===== config.mk =====
export PLATFORM = asap7
export DESIGN_NAME = adc_sequencer
export DESIGN_NICKNAME = d
export VERILOG_FILES = /design/src/rtl/adc_sequencer.sv
export SDC_FILE = /design/constraint.sdc
export NUM_CORES = 1
export LEC_CHECK = 0
export BUFFER_PORTS_ARGS = -buffer_cell BUFx3_ASAP7_75t_R
export CAP_MARGIN = 20
export CORE_ASPECT_RATIO = 0.9
export CORE_MARGIN = 1
export CORE_UTILIZATION = 49
export CORNER = WC
export CTS_CLUSTER_SIZE = 28
export DETAILED_ROUTE_END_ITERATION = 8
export GPL_ROUTABILITY_DRIVEN = 0
export PLACE_DENSITY = 0.75
export SYNTH_ARGS = -nofsm -noshare
export SYNTH_HDL_FRONTEND = slang
export SYNTH_SLANG_ARGS = --single-unit

===== constraint.sdc =====
# times in ps, capacitances in fF
create_clock -name clk -period 460 [get_ports clk]
set_input_delay 23 -clock clk [delete_from_list [all_inputs] [get_ports clk]]
set_output_delay 23 -clock clk [all_outputs]
set_load 2 [all_outputs]

===== src/rtl/adc_sequencer.sv =====
// Conversion sequencer for the ramp ADC handler: enable/finish handshake, valid/ready result, sticky errors.
// Optional group averaging of 2^OS_LOG2 conversions per result under `define ADC_SEQUENCER_OVERSAMPLE_EN.
module adc_sequencer #(
    parameter int unsigned DATA_W         = 8,
    parameter int unsigned TIMEOUT_CYCLES = 512,
    parameter int unsigned RECOVER_CYCLES = 4
`ifdef ADC_SEQUENCER_OVERSAMPLE_EN
    ,
    parameter int unsigned OS_LOG2        = 2
`endif
) (
    input  logic              clk,
    input  logic              reset,
    input  logic              start,
    input  logic              continuous,
    input  logic              clear_err,
    output logic              adc_enable,
    input  logic              adc_finished,
    input  logic [DATA_W-1:0] adc_data,
    output logic [DATA_W-1:0] result_data,
    output logic              result_valid,
    input  logic              result_ready,
    output logic              busy,
    output logic              timeout,
    output logic              overrun
);

    localparam int unsigned CNT_W = (TIMEOUT_CYCLES > 1) ? $clog2(TIMEOUT_CYCLES) : 1;
    localparam int unsigned REC_W = $clog2(RECOVER_CYCLES + 1);
    localparam logic [CNT_W-1:0] CNT_LAST = CNT_W'(TIMEOUT_CYCLES - 1);
    localparam logic [REC_W-1:0] REC_LAST = REC_W'(RECOVER_CYCLES - 1);

    typedef enum logic [1:0] {
        S_IDLE,
        S_CONVERT,
        S_RECOVER
    } state_t;

    state_t            state;
    logic [CNT_W-1:0]  cyc_cnt;
    logic [REC_W-1:0]  rec_cnt;

    logic              got_sample;
    logic              conv_tmo;
    logic              rec_done;
    logic              xfer;
    logic              capture;
    logic [DATA_W-1:0] cap_data;
    logic              stay_in_group;

    // A finished flag in the timeout cycle still counts as a good capture.
    assign got_sample = (state == S_CONVERT) && adc_finished;
    assign conv_tmo   = (state == S_CONVERT) && !adc_finished && (cyc_cnt == CNT_LAST);
    assign rec_done   = (state == S_RECOVER) && (rec_cnt == REC_LAST) && !adc_finished;
    assign xfer       = result_valid && result_ready;

`ifdef ADC_SEQUENCER_OVERSAMPLE_EN
    localparam int unsigned ACC_W = DATA_W + OS_LOG2;
    localparam int unsigned GRP_W = (OS_LOG2 > 0) ? OS_LOG2 : 1;
    localparam logic [GRP_W-1:0] GRP_LAST = GRP_W'((1 << OS_LOG2) - 1);

    logic [ACC_W-1:0] acc;
    logic [ACC_W-1:0] acc_sum;
    logic [GRP_W-1:0] grp_cnt;
    logic             group_end;

    assign acc_sum       = acc + ACC_W'(adc_data);
    assign group_end     = (grp_cnt == GRP_LAST);
    assign capture       = got_sample && group_end;
    assign cap_data      = DATA_W'(acc_sum >> OS_LOG2);
    assign stay_in_group = (grp_cnt != '0);

    // Group accumulator; a timeout throws away the partial group.
    always_ff @(posedge clk or negedge reset) begin
        if (!reset) begin
            acc     <= '0;
            grp_cnt <= '0;
        end else if (conv_tmo || capture) begin
            acc     <= '0;
            grp_cnt <= '0;
        end else if (got_sample) begin
            acc     <= acc_sum;
            grp_cnt <= grp_cnt + GRP_W'(1);
        end
    end
`else
    assign capture       = got_sample;
    assign cap_data      = adc_data;
    assign stay_in_group = 1'b0;
`endif

    always_ff @(posedge clk or negedge reset) begin
        if (!reset) begin
            state        <= S_IDLE;
            cyc_cnt      <= '0;
            rec_cnt      <= '0;
            adc_enable   <= 1'b0;
            busy         <= 1'b0;
            result_data  <= '0;
            result_valid <= 1'b0;
            timeout      <= 1'b0;
            overrun      <= 1'b0;
        end else begin
            case (state)
                S_IDLE: begin
                    if (start) begin
                        state      <= S_CONVERT;
                        adc_enable <= 1'b1;
                        busy       <= 1'b1;
                        cyc_cnt    <= '0;
                    end
                end
                S_CONVERT: begin
                    if (got_sample || conv_tmo) begin
                        state      <= S_RECOVER;
                        adc_enable <= 1'b0;
                        rec_cnt    <= '0;
                    end else begin
                        cyc_cnt <= cyc_cnt + CNT_W'(1);
                    end
                end
                S_RECOVER: begin
                    if (rec_done) begin
                        if (continuous || stay_in_group) begin
                            state      <= S_CONVERT;
                            adc_enable <= 1'b1;
                            cyc_cnt    <= '0;
                        end else begin
                            state <= S_IDLE;
                            busy  <= 1'b0;
                        end
                    end else if (rec_cnt != REC_LAST) begin
                        rec_cnt <= rec_cnt + REC_W'(1);
                    end
                end
                default: begin
                    state      <= S_IDLE;
                    adc_enable <= 1'b0;
                    busy       <= 1'b0;
                end
            endcase

            // Result slot: a new capture beats a same-cycle transfer.
            if (capture) begin
                result_data  <= cap_data;
                result_valid <= 1'b1;
            end else if (xfer) begin
                result_valid <= 1'b0;
            end

            if (conv_tmo) begin
                timeout <= 1'b1;
            end else if (clear_err) begin
                timeout <= 1'b0;
            end

            if (capture && result_valid && !result_ready) begin
                overrun <= 1'b1;
            end else if (clear_err) begin
                overrun <= 1'b0;
            end
        end
    end

endmodule


===== asap7_excerpts/config.mk =====
# From asap7/config.mk (excerpt)
# The design's config.mk overrides what is set with ?=.
export DONT_USE_CELLS          = *x1p*_ASAP7* *xp*_ASAP7*
export DONT_USE_CELLS          += SDF* ICG*
export PLACE_DENSITY ?= 0.60
export MIN_ROUTING_LAYER       ?= M2
export MIN_CLK_ROUTING_LAYER   ?= M4
export MAX_ROUTING_LAYER       ?= M7

===== asap7_excerpts/tech.lef =====
# From asap7/lef/asap7_tech_1x_201209.lef (excerpt)
LAYER M1
  TYPE ROUTING ;
  DIRECTION VERTICAL ;
  PITCH 0.036 ;
  WIDTH 0.018 ;
END M1
LAYER M2
  TYPE ROUTING ;
  DIRECTION HORIZONTAL ;
  WIDTH 0.018 ;
  PITCH 0.045 0.036 ;
END M2
LAYER M3
  TYPE ROUTING ;
  DIRECTION VERTICAL ;
  PITCH 0.036 ;
  WIDTH 0.018 ;
END M3
LAYER M4
  TYPE ROUTING ;
  DIRECTION HORIZONTAL ;
  PITCH 0.048 ;
  WIDTH 0.024 ;
END M4
LAYER M5
  TYPE ROUTING ;
  DIRECTION VERTICAL ;
  PITCH 0.048 ;
  WIDTH 0.024 ;
END M5
LAYER M6
  TYPE ROUTING ;
  DIRECTION HORIZONTAL ;
  PITCH 0.064 ;
  WIDTH 0.032 ;
END M6
LAYER M7
  TYPE ROUTING ;
  DIRECTION VERTICAL ;
  PITCH 0.064 ;
  WIDTH 0.032 ;
  TYPE ROUTING ;
  DIRECTION VERTICAL ;
END M7
# From asap7/lef/asap7sc7p5t_28_R_1x_220121a.lef (excerpt)
SITE asap7sc7p5t
  CLASS CORE ;
  SIZE 0.054 BY 0.270 ;
END asap7sc7p5t

===== asap7_excerpts/setRC.tcl =====
# From asap7/setRC.tcl (excerpt)
# Resistance in kohm and capacitance in fF, per um of wire. Final timing uses extracted values instead.
set_layer_rc -layer M2 -resistance 4.62311E-02 -capacitance 1.84542E-01
set_layer_rc -layer M3 -resistance 3.63251E-02 -capacitance 1.53955E-01
set_layer_rc -layer M4 -resistance 2.03083E-02 -capacitance 1.89434E-01
set_layer_rc -layer M5 -resistance 1.93005E-02 -capacitance 1.71593E-01
set_layer_rc -layer M6 -resistance 1.18619E-02 -capacitance 1.76146E-01
set_layer_rc -layer M7 -resistance 1.25311E-02 -capacitance 1.47030E-01
set_wire_rc -signal -resistance 3.23151E-02 -capacitance 1.73323E-01
set_wire_rc -clock -resistance 5.13971E-02 -capacitance 1.44549E-01

===== asap7_excerpts/cells.lib =====
/* Excerpt of the cell library that the flow read, with its values unchanged. Cells: for some kinds
   of gate, the type with the most instances after synthesis (run 1). Some cells of the worst setup
   path after layout (run 1) are included. Delay tables are given for some arcs of that path. The
   other tables are samples, cut to their first index points. All files have the units and
   conditions of the first. Everything else is left out. */
/* asap7/lib/NLDM/asap7sc7p5t_AO_RVT_SS_nldm_211120.lib.gz */
library (asap7sc7p5t_AO_RVT_SS_nldm_211120) {
  delay_model : table_lookup;
  capacitive_load_unit (1,ff);
  leakage_power_unit : "1pW";
  time_unit : "1ps";
  voltage_unit : "1V";
  nom_temperature : 100;
  nom_voltage : 0.63;
  operating_conditions (PVT_0P63V_100C) {
    process : 1;
    temperature : 100;
    voltage : 0.63;
  }
  cell (AO21x1_ASAP7_75t_R) {
    area : 0.08748;
    leakage_power () {
      value : 1595.57;
    }
    pin (Y) {
      direction : output;
      function : "(A1 * A2) + (B)";
    }
    pin (A1) {
      direction : input;
      capacitance : 0.514506;
    }
    pin (A2) {
      direction : input;
      capacitance : 0.528252;
    }
    pin (B) {
      direction : input;
      capacitance : 0.529141;
    }
  }
}
/* asap7/lib/NLDM/asap7sc7p5t_INVBUF_RVT_SS_nldm_220122.lib.gz */
library (asap7sc7p5t_INVBUF_RVT_SS_nldm_211120) {
  power_lut_template (power_template_7x7_x1) {
    variable_1 : input_transition_time;
    variable_2 : total_output_net_capacitance;
  }
  cell (INVx1_ASAP7_75t_R) {
    area : 0.04374;
    leakage_power () {
      value : 707.158;
    }
    pin (Y) {
      direction : output;
      function : "!A";
      internal_power () {
        related_pin : "A";
        rise_power (power_template_7x7_x1) {
          index_1 ("5, 10, 20");
          index_2 ("0.72, 1.44");
          values ( \
            "0.0958784, 0.0973585", \
            "0.0931376, 0.0952473", \
            "0.0899971, 0.0914557" \
          );
        }
      }
    }
    pin (A) {
      direction : input;
      capacitance : 0.578766;
    }
  }
}
/* asap7/lib/NLDM/asap7sc7p5t_SEQ_RVT_SS_nldm_220123.lib */
library (asap7sc7p5t_SEQ_RVT_SS_nldm_220123) {
  lu_table_template (delay_template_7x7) {
    variable_1 : input_net_transition;
    variable_2 : total_output_net_capacitance;
  }
  power_lut_template (passive_power_template_7x1) {
    variable_1 : input_transition_time;
  }
  cell (DFFASRHQNx1_ASAP7_75t_R) {
    area : 0.37908;
    leakage_power () {
      value : 4004.39;
    }
    pin (QN) {
      direction : output;
      function : "IQN";
      timing () {
        related_pin : "CLK";
        timing_sense : non_unate;
        timing_type : rising_edge;
        cell_fall (delay_template_7x7) {
          index_1 ("5, 10, 20, 40, 80, 160, 320");
          index_2 ("0.72, 1.44, 2.88, 5.76, 11.52, 23.04, 46.08");
          values ( \
            "80.3453, 89.6984, 103.894, 124.444, 157.11, 215.258, 327.35", \
            "82.1774, 91.5516, 105.75, 126.286, 158.988, 217.08, 329.112", \
            "85.879, 95.2297, 109.433, 129.978, 162.66, 220.817, 332.963", \
            "92.7843, 102.134, 116.347, 136.878, 169.595, 227.733, 339.94", \
            "103.8, 113.186, 127.4, 147.952, 180.674, 238.76, 350.848", \
            "119.48, 128.851, 143.06, 163.615, 196.357, 254.443, 366.515", \
            "141.763, 151.05, 165.217, 185.76, 218.484, 276.574, 388.898" \
          );
        }
      }
    }
    pin (CLK) {
      direction : input;
      capacitance : 0.433982;
      internal_power () {
        when : "(!D * !RESETN * !SETN * !QN)";
        rise_power (passive_power_template_7x1) {
          index_1 ("5, 10, 20");
          values ( \
            "0.212268, 0.210696, 0.208206" \
          );
        }
      }
    }
    pin (D) {
      direction : input;
      capacitance : 0.527811;
    }
    pin (RESETN) {
      direction : input;
      capacitance : 0.704025;
    }
    pin (SETN) {
      direction : input;
      capacitance : 1.02641;
    }
    ff (IQN,IQNN) {
      clear : "!SETN";
      clocked_on : "CLK";
      next_state : "!D";
      preset : "!RESETN";
    }
  }
}
/* asap7/lib/NLDM/asap7sc7p5t_SIMPLE_RVT_SS_nldm_211120.lib.gz */
library (asap7sc7p5t_SIMPLE_RVT_SS_nldm_211120) {
  lu_table_template (delay_template_7x7_x1) {
    variable_1 : input_net_transition;
    variable_2 : total_output_net_capacitance;
  }
  cell (AND2x2_ASAP7_75t_R) {
    area : 0.08748;
    leakage_power () {
      value : 2258.46;
    }
    pin (Y) {
      direction : output;
      function : "(A * B)";
    }
    pin (A) {
      direction : input;
      capacitance : 0.447496;
    }
    pin (B) {
      direction : input;
      capacitance : 0.490388;
    }
  }
  cell (OR2x2_ASAP7_75t_R) {
    area : 0.08748;
    pin (Y) {
      direction : output;
      function : "(A) + (B)";
      timing () {
        related_pin : "A";
        timing_sense : positive_unate;
        timing_type : combinational;
        cell_fall (delay_template_7x7_x1) {
          index_1 ("5, 10, 20, 40, 80, 160, 320");
          index_2 ("1.44, 2.88, 5.76, 11.52, 23.04, 46.08, 92.16");
          values ( \
            "35.482, 40.6937, 49.3193, 64.3653, 92.7919, 148.784, 260.431", \
            "36.8618, 42.101, 50.722, 65.7727, 94.2038, 150.192, 261.849", \
            "39.4118, 44.6492, 53.2617, 68.3489, 96.7655, 152.782, 264.424", \
            "44.2834, 49.4875, 58.1488, 73.2201, 101.653, 157.664, 269.293", \
            "52.104, 57.5934, 66.4009, 81.6684, 110.13, 166.133, 277.745", \
            "62.4248, 68.1651, 77.5249, 93.1923, 121.838, 177.845, 289.44", \
            "75.6178, 81.9792, 91.8812, 108.094, 137.037, 193.357, 305.081" \
          );
        }
      }
    }
    pin (A) {
      direction : input;
      capacitance : 0.473034;
    }
    pin (B) {
      direction : input;
      capacitance : 0.486821;
    }
  }
}

# Cells and area after synthesis (run 1), for the excerpt's cell types
[synth_cell_usage]
columns = ["cell", "count", "area_um2"]
rows = [
  ["DFFASRHQNx1", 27, 10.235],
  ["INVx1", 25, 1.094],
  ["AO21x1", 12, 1.050],
  ["AND2x2", 8, 0.700],
  ["OR2x2", 3, 0.262],
  ["types not in the excerpt (31)", 72, 8.092],
  ["total", 147, 21.433],
]

# Slew, load and delay along the final worst setup path (run 1)
# With extracted wires. A load is pins plus wire; the timer also models wire resistance, so a delay can differ from the table's value at that load.
[layout_path_start]
path_type = "register to register"
launch_clock_arrival_ps = 73.8
[layout_path_arcs]
columns = ["cell", "pins", "edge_in_out", "wire_delay_in_ps", "in_slew_ps", "output_load_fF", "arc_delay_ps", "out_arrival_ps"]
rows = [
  ["DFFASRHQNx1", "CLK -> QN", "rise -> fall", 0.0, 65.7, 2.55, 120.0, 193.8],
  ["OR4x2", "B -> Y", "fall -> fall", 0.4, 57.4, 1.21, 76.5, 270.6],
  ["OR4x1", "D -> Y", "fall -> fall", 0.1, 26.1, 2.91, 77.1, 347.8],
  ["OR2x2", "A -> Y", "fall -> fall", 0.3, 45.9, 3.76, 53.2, 401.3],
  ["OA211x2", "B -> Y", "fall -> fall", 0.2, 30.1, 2.38, 65.1, 466.6],
  ["OAI22x1", "A2 -> Y", "fall -> rise", 0.2, 29.3, 0.60, 21.3, 488.1],
]
[layout_capture]
arrival_ps = 488.1
required_time_ps = 508.8
slack_ps = 20.6

==> insert_results.sql, run 1 <==
INSERT INTO impl_metrics (metric_group, metric, value, unit) VALUES
('clock_network', 'cts.htree.levels', '1', ''),
('power', 'p_seq_share', '32.7', '%'),
('outcome', 'status', 'complete, no violations', ''),
('clock_network', 'cts.sink_count', '27', ''),
('sta', 'final.hold.worst_slack', '1.94', 'ps'),
('power', 'clockPowerShare', '12.5', '%'),
('synth', 'yosysSeqAreaShare', '47.8', '%'),
('worst_setup_path', 'worstPathCellList', 'OR4x2 > OR4x1 > OR2x2 > OA211x2 > OAI22x1', ''),
('clock_network', 'clock_insertion_delay_at_the_later_pin_of_the_skew_report', '76', 'ps'),
('clock_network', 'postCtsSetupRepairBufs', '0', ''),
('synth', 'ys_dominant_reg_cell', 'DFFASRHQNx1_ASAP7_75t_R', ''),
('synth', 'mappedNetlistArea', '21.4', 'µm²'),
('sta', 'finalSetupViolations', '0', ''),
('min_path', 'hold_path_end', 'timeout$_DFFE_PN0P_', ''),
('detailed_routing', 'm3WireLength', '220', 'µm'),
('power', 'cellLeakagePower', '0.277', 'µW'),
('synth', 'yosys_register_bits', '27', ''),
('layout', 'fillCellCount', '213', ''),
('global_routing', 'first_global_vias', '1565', ''),
('clock_network', 'tritoncts', 'done', ''),
('sta', 'min_period_over_period', '95.5', '%'),
('worst_setup_path', 'worst-path-max-fanout', '6', ''),
('worst_setup_path', 'category_of_cells_accounting_for_the_largest_share_of_critical_path_delay', 'simple AND/OR/NAND/NOR gates', ''),
('floorplanning', 'chipHeight', '8.27', 'µm'),
('floorplanning', 'initial_utilization', '52.2', '%'),
('worst_setup_path', 'highest_cell_delay_on_the_worst_timing_path', '120', 'ps'),
('worst_setup_path', 'worst_ep_required_time', '509', 'ps'),
('clock_network', 'cts_max_path_buffers', '2', ''),
('min_path', 'hold_path.startpoint', 'adc_finished', ''),
('clock_network', 'root_buffer', 'BUFx2_ASAP7_75t_R', ''),
('layout', 'final_net_count', '240', ''),
('floorplanning', 'core', '41.1', 'µm²'),
('global_routing', 'grt_usage', '7.37', '%'),
('layout', 'finalCoreUtilization', '67.7', '%'),
('power', 'vdd_ir_drop_max', '3390', 'µV'),
('detailed_routing', 'topRoutingLayerUsed', 'M5', ''),
('synth', 'avgSynthCellArea', '0.146', 'µm²'),
('worst_setup_path', 'worst_r2r_endpoint', 'cyc_cnt[7]$_DFFE_PN0P_', ''),
('worst_setup_path', 'worst-setup-path-type', 'flop to flop', ''),
('worst_setup_path', 'r2r_start', 'cyc_cnt[3]$_DFFE_PN0P_', ''),
('sta', 'grt_setup_unrepaired', 'false', ''),
('layout', 'layout-drive-gt1-share', '40.2', '%'),
('detailed_routing', 'detail_route.drc_violations', '0', ''),
('sta', 'timing_worst_slew_pin_value', '187', 'ps'),
('global_routing', 'grt_pass1_wl', '695', 'µm'),
('power', 'power_switching', '88.5', 'µW'),
('sta', 'timing.final.max_slew_violations', '0', ''),
('min_path', 'hold_depth', '4', ''),
('power', 'combPwrFrac', '54.8', '%'),
('power', 'internal_power', '137', 'µW'),
('worst_setup_path', 'slowest_cell_on_the_critical_path', 'DFFASRHQNx1_ASAP7_75t_R', ''),
('synth', 'yosys.cell_count.top_type', 'DFFASRHQNx1_ASAP7_75t_R', ''),
('power', 'power_density', '8110', 'nW/µm²'),
('floorplanning', 'rows', '22', ''),
('synth', 'async_flop_share', '100', '%'),
('detailed_routing', 'ant_nets', '0', ''),
('placed_design', 'placed_cell_areas', '26.1', 'µm²'),
('synth', 'yosys-top-cells-area', 'DFFASRHQNx1_ASAP7_75t_R, INVx1_ASAP7_75t_R, AO21x1_ASAP7_75t_R', ''),
('worst_setup_path', 'critical_path_buf_inv_count', '0', ''),
('detailed_routing', 'detail_route.vias_per_cell', '6.07', ''),
('placed_design', 'io_buffers', '27', ''),
('synth', 'netlist.top_cell.by_area', 'DFFASRHQNx1_ASAP7_75t_R', ''),
('power', 'swShare', '39.3', '%'),
('worst_setup_path', 'setup.worst_path.start_class', 'flop', ''),
('worst_setup_path', 'arrival', '488', 'ps'),
('detailed_routing', 'num_vias', '1626', ''),
('detailed_routing', 'drt-initial-drc-count', '34', ''),
('sta', 'max-slew-margin-rel', '41.6', '%'),
('detailed_routing', 'wire_length_the_detailed_router_placed_on_m2', '136', 'µm'),
('synth', 'synth.top_cell.area_share', '47.8', '%'),
('floorplanning', 'chipWidth', '8.97', 'µm');
## worst max-delay path by stage
stage,from,to,slack (ps),depth (start not counted)
global placement,cyc_cnt[3]$_DFFE_PN0P_,cyc_cnt[7]$_DFFE_PN0P_,33,5
floorplan,cyc_cnt[1]$_DFFE_PN0P_,rec_cnt[2]$_DFFE_PN0P_,3,6
global route,cyc_cnt[3]$_DFFE_PN0P_,cyc_cnt[7]$_DFFE_PN0P_,11,5
CTS,cyc_cnt[3]$_DFFE_PN0P_,cyc_cnt[7]$_DFFE_PN0P_,23,5
finish,cyc_cnt[3]$_DFFE_PN0P_,cyc_cnt[7]$_DFFE_PN0P_,21,5
detailed placement,cyc_cnt[3]$_DFFE_PN0P_,cyc_cnt[7]$_DFFE_PN0P_,25,5
## layout make-up
class,instances,area [µm²],area share (%)
sequential,27,10.2,36.8
multi-input combinational,83,8.92,32.1
timing repair buffer,55,4.42,15.9
inverter,28,1.34,4.82
tap,44,1.28,4.61
tie,27,1.18,4.25
clock buffer,4,0.423,1.52
## power by group through the flow
stage	Combinational [µW]	Clock, µW	Sequential, µW
after floorplan	90.6	0	79.2
after global placement	120	0	75.0
after detailed placement	121	0	75.2
after CTS	124	28.6	73.7
after global routing	130	29.9	74.5
final	124	28.2	73.6
## stage by stage
stage	setup slack, ps	total power, µW	cells
after floorplan	3.12	170	173
after global placement	33.1	195	247
after detailed placement	25.2	196	247
after CTS	22.8	226	268
after global routing	10.7	234	268
final	20.6	225	268
## cells in the final DEF, fill, tap and decap left out, types with 2 or more instances in the layout
| cell type | netlist | layout |
|---|---|---|
| BUFx2_ASAP7_75t_R | 3 | 30 |
| BUFx3_ASAP7_75t_R | 3 | 28 |
| DFFASRHQNx1_ASAP7_75t_R | 27 | 27 |
| TIEHIx1_ASAP7_75t_R | 1 | 27 |
| INVx1_ASAP7_75t_R | 25 | 25 |
| AO21x1_ASAP7_75t_R | 12 | 12 |
| AND2x2_ASAP7_75t_R | 8 | 8 |
| OR3x1_ASAP7_75t_R | 7 | 7 |
| OAI22x1_ASAP7_75t_R | 6 | 6 |
| AND3x1_ASAP7_75t_R | 5 | 5 |
| NOR2x1_ASAP7_75t_R | 4 | 4 |
| AO32x1_ASAP7_75t_R | 4 | 4 |
| AOI21x1_ASAP7_75t_R | 4 | 4 |
| NAND2x1_ASAP7_75t_R | 3 | 3 |
| OR4x2_ASAP7_75t_R | 3 | 3 |
| OR2x2_ASAP7_75t_R | 3 | 3 |
| AND3x2_ASAP7_75t_R | 3 | 3 |
| OA211x2_ASAP7_75t_R | 3 | 3 |
| AND2x4_ASAP7_75t_R | 2 | 2 |
| AND5x1_ASAP7_75t_R | 2 | 2 |
| OAI21x1_ASAP7_75t_R | 2 | 2 |
| OA21x2_ASAP7_75t_R | 2 | 2 |
| AOI211x1_ASAP7_75t_R | 2 | 2 |
## flip-flops by register name, summed over array words and instances, names as in the netlist, 2 cells and up
name	cells
cyc_cnt	9
rec_cnt	3
result_data	8
state	2
## repair_timing
| item | in CTS | in global routing |
|---|---|---|
| hold endpoints to repair | 41 | 0 |
| hold buffers | 17 | 0 |
| resized for setup | 0 | 0 |
## cell families (layout without fill, tap and decap cells)
kind of cell	Yosys count	in the layout	synth area share (%)
AOI/OAI and AO/OA	39	39	21.6
and+or+nand+nor	44	44	20.0
other	1	27	0.204
buffers and inverters	36	87	10.4
DFF	27	27	47.8
## tightest hold or removal path, cell delays in order
cell	delay [ps]
BUFx2_ASAP7_75t_R	19
BUFx3_ASAP7_75t_R	26
INVx3_ASAP7_75t_R	15
AO22x1_ASAP7_75t_R	31
## layer usage
metal  vias up  global-route usage (%)
M1         626                       -
M2         894                    15.2
M3          85                    16.4
M4          21                    1.82
M5           0                    2.18
M6           0                       0
M7           -                       0
No activity file was read; power rests on OpenSTA's default activity.
==> inputs of run 2 (changes only) <==
--- a/config.mk
+++ b/config.mk
@@ -15,6 +15,8 @@
 export DETAILED_ROUTE_END_ITERATION = 8
 export GPL_ROUTABILITY_DRIVEN = 0
 export PLACE_DENSITY = 0.75
+export RECOVER_POWER = 100
+export SETUP_SLACK_MARGIN = 30.0
 export SYNTH_ARGS = -nofsm -noshare
 export SYNTH_HDL_FRONTEND = slang
 export SYNTH_SLANG_ARGS = --single-unit
==> insert_results.sql, run 2 (same netlist as run 1, synthesis figures left out) <==
INSERT INTO impl_metrics (metric_group, metric, value, unit) VALUES
('worst_setup_path', 'slowest_cell_on_the_critical_path', 'DFFASRHQNx1_ASAP7_75t_R', ''),
('sta', 'finalSetupViolations', '0', ''),
('floorplanning', 'rows', '22', ''),
('layout', 'synthToLayoutAreaGrowth', '30.1', '%'),
('sta', 'grt_setup_unrepaired', 'false', ''),
('floorplanning', 'chipWidth', '8.97', 'µm'),
('sta', 'timing.final.max_slew_violations', '0', ''),
('layout', 'largest_register_ff_count', '9', ''),
('sta', 'hold_violations', '0', ''),
('detailed_routing', 'ant_nets', '0', ''),
('detailed_routing', 'detail_route.drc_violations', '0', ''),
('placed_design', 'io_buffers', '27', ''),
('floorplanning', 'core', '41.1', 'µm²'),
('layout', 'layout.cells.most_common', 'BUFx2_ASAP7_75t_R', ''),
('clock_network', 'cts-buffers-inserted', '3', ''),
('layout', 'largest-register', 'cyc_cnt', ''),
('power', 'clockPowerShare', '12.6', '%'),
('run', 'max_cap_violations', '0', ''),
('placed_design', 'placed_wire_length_estimate_after_detailed_placement', '310', 'µm'),
('clock_network', 'tritoncts', 'done', ''),
('floorplanning', 'pin_count', '28', ''),
('layout', 'layout-drive-gt1-share', '40.8', '%'),
('global_routing', 'grt_usage', '7.18', '%'),
('clock_network', 'cts.sink_count', '27', ''),
('sta', 'timing_worst_slew_pin_value', '185', 'ps'),
('sta', 'min_period_over_period', '91.3', '%'),
('power', 'p_seq_share', '33.5', '%'),
('global_routing', 'leftover_overflow_at_the_end_of_global_routing', '0', ''),
('power', 'swShare', '39.9', '%'),
('detailed_routing', 'routed_wl', '415', 'µm'),
('min_path', 'hp_class', 'input port to async pin', ''),
('worst_setup_path', 'worst-path-max-fanout', '6', ''),
('clock_network', 'cts_max_path_buffers', '2', ''),
('clock_network', 'root_buffer', 'BUFx2_ASAP7_75t_R', ''),
('detailed_routing', 'drt-pass1-iter-count', '2', ''),
('outcome', 'status', 'complete, no violations', ''),
('clock_network', 'clock_insertion_delay_at_the_later_pin_of_the_skew_report', '76', 'ps'),
('power', 'power_density', '7990', 'nW/µm²'),
('worst_setup_path', 'worstPathCellList', 'OR4x2 > OR4x1 > OR2x2 > OA211x2 > OAI22x1', ''),
('worst_setup_path', 'worst_ep_required_time', '511', 'ps'),
('worst_setup_path', 'critical_path.endpoint_type', 'flop', ''),
('worst_setup_path', 'arrival', '471', 'ps'),
('worst_setup_path', 'setup.worst_path.start_class', 'flop', ''),
('detailed_routing', 'num_vias', '1655', ''),
('floorplanning', 'chipHeight', '8.27', 'µm'),
('power', 'combPwrFrac', '53.9', '%'),
('detailed_routing', 'routed_wire_length_per_instance', '1.53', 'µm'),
('global_routing', 'maximum_number_of_pins_on_one_net_before_global_route_repair', '28', ''),
('layout', 'commonest_cells_after_routing_fill_and_taps_aside', 'BUFx2_ASAP7_75t_R, DFFASRHQNx1_ASAP7_75t_R, TIEHIx1_ASAP7_75t_R', ''),
('power', 'power_switching', '88.9', 'µW'),
('global_routing', 'first_global_vias', '1574', ''),
('worst_setup_path', 'highest_cell_delay_on_the_worst_timing_path', '111', 'ps'),
('layout', 'final_net_count', '244', ''),
('global_routing', 'grt_pass1_wl', '684', 'µm'),
('floorplanning', 'initial_utilization', '52.2', '%'),
('layout', 'number_of_diodes', '0', ''),
('clock_network', 'cts.htree.levels', '1', ''),
('detailed_routing', 'drt-initial-drc-count', '6', ''),
('clock_network', 'clk_pin_slew', '69', 'ps'),
('sta', 'min_period', '420', 'ps'),
('sta', 'max-slew-margin-rel', '42.3', '%'),
('sta', 'totalNegativeSetupSlack', '0', 'ps'),
('power', 'vdd_ir_drop_max', '3360', 'µV'),
('worst_setup_path', 'worst-setup-path-type', 'flop to flop', ''),
('sta', 'highest_clock_rate', '2380', 'MHz'),
('power', 'internal_power', '134', 'µW'),
('layout', 'reg.largest.list', 'cyc_cnt (9), result_data (8), rec_cnt (3)', ''),
('power', 'design_power_total', '223', 'µW'),
('power', 'cellLeakagePower', '0.272', 'µW'),
('sta', 'finalClockSkew', '8.55', 'ps'),
('layout', 'fillCellCount', '224', ''),
('floorplanning', 'die_area', '74.2', 'µm²'),
('detailed_routing', 'detail_route.vias_per_cell', '6.08', '');
[run 2: metrics by stage]
stage	hold slack, ps	std cells	utilization [%]	setup WS (ps)	instance area [µm²]
4_1_cts	0.494	269	67.9	34.2	27.9
2_1_floorplan	-5.25	173	-	4.51	22.6
5_1_grt	4.58	272	67.9	30.4	27.9
3_3_place_gp	45.5	247	63.6	33.0	26.1
6_report	8.50	272	67.9	39.9	27.9
3_5_place_dp	46.5	247	63.6	25.4	26.1
[run 2: power by group through the flow]
stage / clock network (µW) / registers (µW) / logic, µW
CTS: 28.7 / 77.0 / 121
floorplan: 0 / 79.2 / 90.6
detailed placement: 0 / 78.6 / 118
finish: 28.1 / 74.6 / 120
global route: 29.9 / 75.4 / 126
global placement: 0 / 78.0 / 117
[run 2: critical path: cells and delay by family (launching register included)]
kind | cells | cell delay, ps
simple gates | 3 | 198
flops | 1 | 111
compound gates | 2 | 86
[run 2: area by class of cell]
class,count,area (µm²),share of cell area [%]
clock buffer,4,0.423,1.52
inverter,28,1.34,4.81
multi-input combinational,83,8.85,31.7
sequential,27,10.2,36.7
tap,44,1.28,4.60
tie,27,1.18,4.24
timing repair buffer,59,4.56,16.4
[run 2: path summary, 6_finish.rpt]
check	start	cells after the start	endpoint	slack [ps]
worst min-delay path	reset	3	rec_cnt[0]$_DFFE_PN0P_	9
worst min register to register	cyc_cnt[6]$_DFFE_PN0P_	1	cyc_cnt[6]$_DFFE_PN0P_	89
max in group asynchronous	reset	3	result_data[3]$_DFFE_PN0P_	399
worst max-delay path	cyc_cnt[1]$_DFFE_PN0P_	5	cyc_cnt[7]$_DFFE_PN0P_	40
min in group clk	start	4	cyc_cnt[8]$_DFFE_PN0P_	10
worst max register to register	cyc_cnt[1]$_DFFE_PN0P_	5	cyc_cnt[7]$_DFFE_PN0P_	40
[run 2: what timing repair did]
item                                    CTS  global route
resized for setup                         0             0
setup buffers                             1             2
endpoints found under the setup margin    3             3
hold buffers                             17             1
endpoints found under the hold margin    41             1
pin swaps                                 0             1
[run 2: layer usage]
metal / global-route usage (%) / wire [µm] / vias to the layer above
M1: - / - / 634
M2: 14.6 / 142 / 900
M3: 15.8 / 218 / 99
M4: 1.71 / 32 / 22
M5: 2.65 / 20 / 0
M6: 0 / 0 / 0
M7: 0 / 0 / -
==> inputs of run 3 (changes only) <==
--- a/config.mk
+++ b/config.mk
@@ -11,6 +11,7 @@
 export CORE_MARGIN = 1
 export CORE_UTILIZATION = 49
 export CORNER = WC
+export CTS_BUF_LIST = BUFx4_ASAP7_75t_R BUFx8_ASAP7_75t_R
 export CTS_CLUSTER_SIZE = 28
 export DETAILED_ROUTE_END_ITERATION = 8
 export GPL_ROUTABILITY_DRIVEN = 0
==> insert_results.sql, run 3 (same netlist as run 1, synthesis figures left out) <==
INSERT INTO impl_metrics (metric_group, metric, value, unit) VALUES
('worst_setup_path', 'worst-path-stages', '4', ''),
('placed_design', 'detailedPlace.worstSlack', '25.4', 'ps'),
('worst_setup_path', 'critical_path.endpoint_type', 'flop', ''),
('clock_network', 'cts-buffers-inserted', '3', ''),
('run', 'max_cap_violations', '0', ''),
('layout', 'largest-register', 'cyc_cnt', ''),
('placed_design', 'placed_wire_length_estimate_after_detailed_placement', '310', 'µm'),
('layout', 'number_of_diodes', '0', ''),
('detailed_routing', 'routed_wl', '412', 'µm'),
('floorplanning', 'chipHeight', '8.27', 'µm'),
('floorplanning', 'initial_utilization', '52.2', '%'),
('floorplanning', 'pin_count', '28', ''),
('global_routing', 'first_global_vias', '1571', ''),
('global_routing', 'grt_pass1_wl', '686', 'µm'),
('clock_network', 'tritoncts', 'done', ''),
('worst_setup_path', 'r2r_start', 'state[1]$_DFFE_PN0P_', ''),
('floorplanning', 'chipWidth', '8.97', 'µm'),
('power', 'p_seq_share', '35.4', '%'),
('sta', 'min_period_over_period', '94.1', '%'),
('placed_design', 'place.detailed.instances', '247', ''),
('sta', 'highest_clock_rate', '2310', 'MHz'),
('detailed_routing', 'detail_route.vias_per_cell', '6.00', ''),
('power', 'power_switching', '88.2', 'µW'),
('layout', 'reg.largest.list', 'cyc_cnt (9), result_data (8), rec_cnt (3)', ''),
('worst_setup_path', 'worst_r2r_endpoint', 'cyc_cnt[7]$_DFFE_PN0P_', ''),
('sta', 'hold_violations', '0', ''),
('placed_design', 'io_buffers', '27', ''),
('layout', 'final_cells', '270', ''),
('worst_setup_path', 'worst-path-max-fanout', '8', ''),
('sta', 'post-route-worst-setup-slack', '27.3', 'ps'),
('power', 'swShare', '40.7', '%'),
('worst_setup_path', 'reg2regPathDepth', '4', ''),
('floorplanning', 'rows', '22', ''),
('worst_setup_path', 'worst-setup-path-type', 'flop to flop', ''),
('layout', 'layout-drive-gt1-share', '40.3', '%'),
('layout', 'largest_register_ff_count', '9', ''),
('sta', 'totalNegativeSetupSlack', '0', 'ps'),
('detailed_routing', 'drt-initial-drc-count', '9', ''),
('detailed_routing', 'ant_nets', '0', ''),
('floorplanning', 'core', '41.1', 'µm²'),
('sta', 'finalClockSkew', '4.74', 'ps'),
('worst_setup_path', 'setup.worst_path.start_class', 'flop', ''),
('clock_network', 'clk_pin_slew', '40', 'ps'),
('worst_setup_path', 'arrival', '478', 'ps'),
('worst_setup_path', 'worstPathCellList', 'AND2x2 > AO221x1 > OA211x2 > OAI22x1', ''),
('sta', 'min_period', '433', 'ps'),
('sta', 'finalSetupViolations', '0', ''),
('global_routing', 'maximum_number_of_pins_on_one_net_before_global_route_repair', '28', ''),
('layout', 'commonest_cells_after_routing_fill_and_taps_aside', 'BUFx2_ASAP7_75t_R, DFFASRHQNx1_ASAP7_75t_R, TIEHIx1_ASAP7_75t_R', ''),
('clock_network', 'clock_insertion_delay_at_the_later_pin_of_the_skew_report', '78', 'ps'),
('floorplanning', 'die_area', '74.2', 'µm²'),
('worst_setup_path', 'crit_start', 'state[1]$_DFFE_PN0P_', ''),
('power', 'design_power_total', '217', 'µW'),
('worst_setup_path', 'category_of_cells_accounting_for_the_largest_share_of_critical_path_delay', 'compound AO/OA/AOI/OAI gates', ''),
('detailed_routing', 'routed_wire_length_per_instance', '1.53', 'µm'),
('global_routing', 'leftover_overflow_at_the_end_of_global_routing', '0', ''),
('clock_network', 'cts.sink_count', '27', ''),
('sta', 'grt_setup_unrepaired', 'false', ''),
('detailed_routing', 'detail_route.drc_violations', '0', ''),
('clock_network', 'root_buffer', 'BUFx4_ASAP7_75t_R', ''),
('detailed_routing', 'drt-pass1-iter-count', '2', ''),
('power', 'vdd_ir_drop_max', '3450', 'µV'),
('min_path', 'hp_class', 'input port to flop', ''),
('detailed_routing', 'num_vias', '1619', ''),
('worst_setup_path', 'r2r_slack', '27', 'ps'),
('global_routing', 'grt_usage', '7.26', '%'),
('worst_setup_path', 'critical_path_buf_inv_count', '0', ''),
('detailed_routing', 'm3WireLength', '217', 'µm'),
('power', 'combPwrFrac', '52.9', '%'),
('worst_setup_path', 'worst_ep_required_time', '505', 'ps'),
('clock_network', 'cts_max_path_buffers', '2', ''),
('power', 'internal_power', '128', 'µW'),
('detailed_routing', 'm4RoutedLength', '30', 'µm'),
('outcome', 'status', 'complete, no violations', ''),
('worst_setup_path', 'slowest_cell_on_the_critical_path', 'DFFASRHQNx1_ASAP7_75t_R', ''),
('sta', 'final.hold.worst_slack', '7.41', 'ps'),
('sta', 'timing.final.max_slew_violations', '0', ''),
('power', 'clockPowerShare', '11.7', '%'),
('layout', 'layout.cells.most_common', 'BUFx2_ASAP7_75t_R', ''),
('layout', 'synthToLayoutAreaGrowth', '28.5', '%'),
('worst_setup_path', 'critical_path_endpoint', 'cyc_cnt[7]$_DFFE_PN0P_', ''),
('clock_network', 'cts.htree.levels', '1', ''),
('power', 'cellLeakagePower', '0.266', 'µW'),
('sta', 'timing_worst_slew_pin_value', '180', 'ps'),
('sta', 'max-slew-margin-rel', '43.8', '%'),
('layout', 'final_net_count', '242', ''),
('worst_setup_path', 'highest_cell_delay_on_the_worst_timing_path', '145', 'ps'),
('detailed_routing', 'wire_length_the_detailed_router_placed_on_m2', '144', 'µm'),
('power', 'power_density', '7870', 'nW/µm²');
## run 3: cell count changes in the layout (fill, tap and decap cells not counted)
cell,previous run,this run
AND2x2_ASAP7_75t_R,9,10
AND2x4_ASAP7_75t_R,1,0
BUFx10_ASAP7_75t_R,1,0
BUFx2_ASAP7_75t_R,48,44
BUFx4_ASAP7_75t_R,0,3
BUFx6f_ASAP7_75t_R,1,0
INVx2_ASAP7_75t_R,1,2
## run 3: tightest hold or removal path, delay by kind of cell
kind,cells,cell delay [ps]
buffers and inverters,3,59
AOI/OAI and AO/OA,1,31
## run 3: what timing repair did
item	in CTS	in global routing
pin swaps	0	1
gates resized for setup	0	0
setup endpoints to repair	2	2
setup buffers	1	1
hold buffers	17	0
endpoints found under the hold margin	40	0
gates cloned	0	0
## run 3: worst min path at each step
| stage | end | startpoint | cells past startpoint | slack [ps] |
|---|---|---|---|---|
| 2_1_floorplan | adc_enable$_DFFE_PN0P_ | reset | 0 | -5 |
| 3_3_place_gp | rec_cnt[1]$_DFFE_PN0P_ | reset | 1 | 45 |
| 3_5_place_dp | rec_cnt[0]$_DFFE_PN0P_ | reset | 1 | 46 |
| 4_1_cts | timeout$_DFFE_PN0P_ | adc_finished | 4 | 6 |
| 5_1_grt | timeout$_DFFE_PN0P_ | adc_finished | 4 | 7 |
| 6_report | timeout$_DFFE_PN0P_ | adc_finished | 4 | 7 |
## run 3: area by class of cell
cell class	instances	area, µm²
Timing Repair Buffer	57	4.34
Fill cell	226	13.5
Clock inverter	1	0.0583
Tap cell	44	1.28
Tie cell	27	1.18
Multi-Input combinational cell	83	8.79
Clock buffer	3	0.306
Inverter	28	1.34
Sequential cell	27	10.2
## run 3: per-stage QoR
stage                     area (µm²)  utilization [%]
after floorplan                 22.6                -
after detailed placement        26.1             63.6
after CTS                       27.8             67.7
final                           27.5             67.1
after global placement          26.1             63.6
after global routing            27.5             67.1
## run 3: metal layers
| layer | GRT usage (%) | vias to the layer above | share of wire, % |
|---|---|---|---|
| M3 | 15.8 | 87 | 53 |
| M7 | 0 | - | 0 |
| M1 | - | 630 | - |
| M2 | 14.7 | 880 | 35 |
| M6 | 0 | 0 | 0 |
| M5 | 2.83 | 0 | 4.9 |
| M4 | 1.88 | 22 | 7.3 |
## run 3: power by group through the flow
stage / clock (µW) / combinational (µW) / sequential [µW]
final: 25.4 / 115 / 76.8
after global routing: 27.5 / 121 / 77.7
after CTS: 26.2 / 121 / 77.1
after detailed placement: 0 / 118 / 78.6
after global placement: 0 / 117 / 78.0
after floorplan: 0 / 90.6 / 79.2
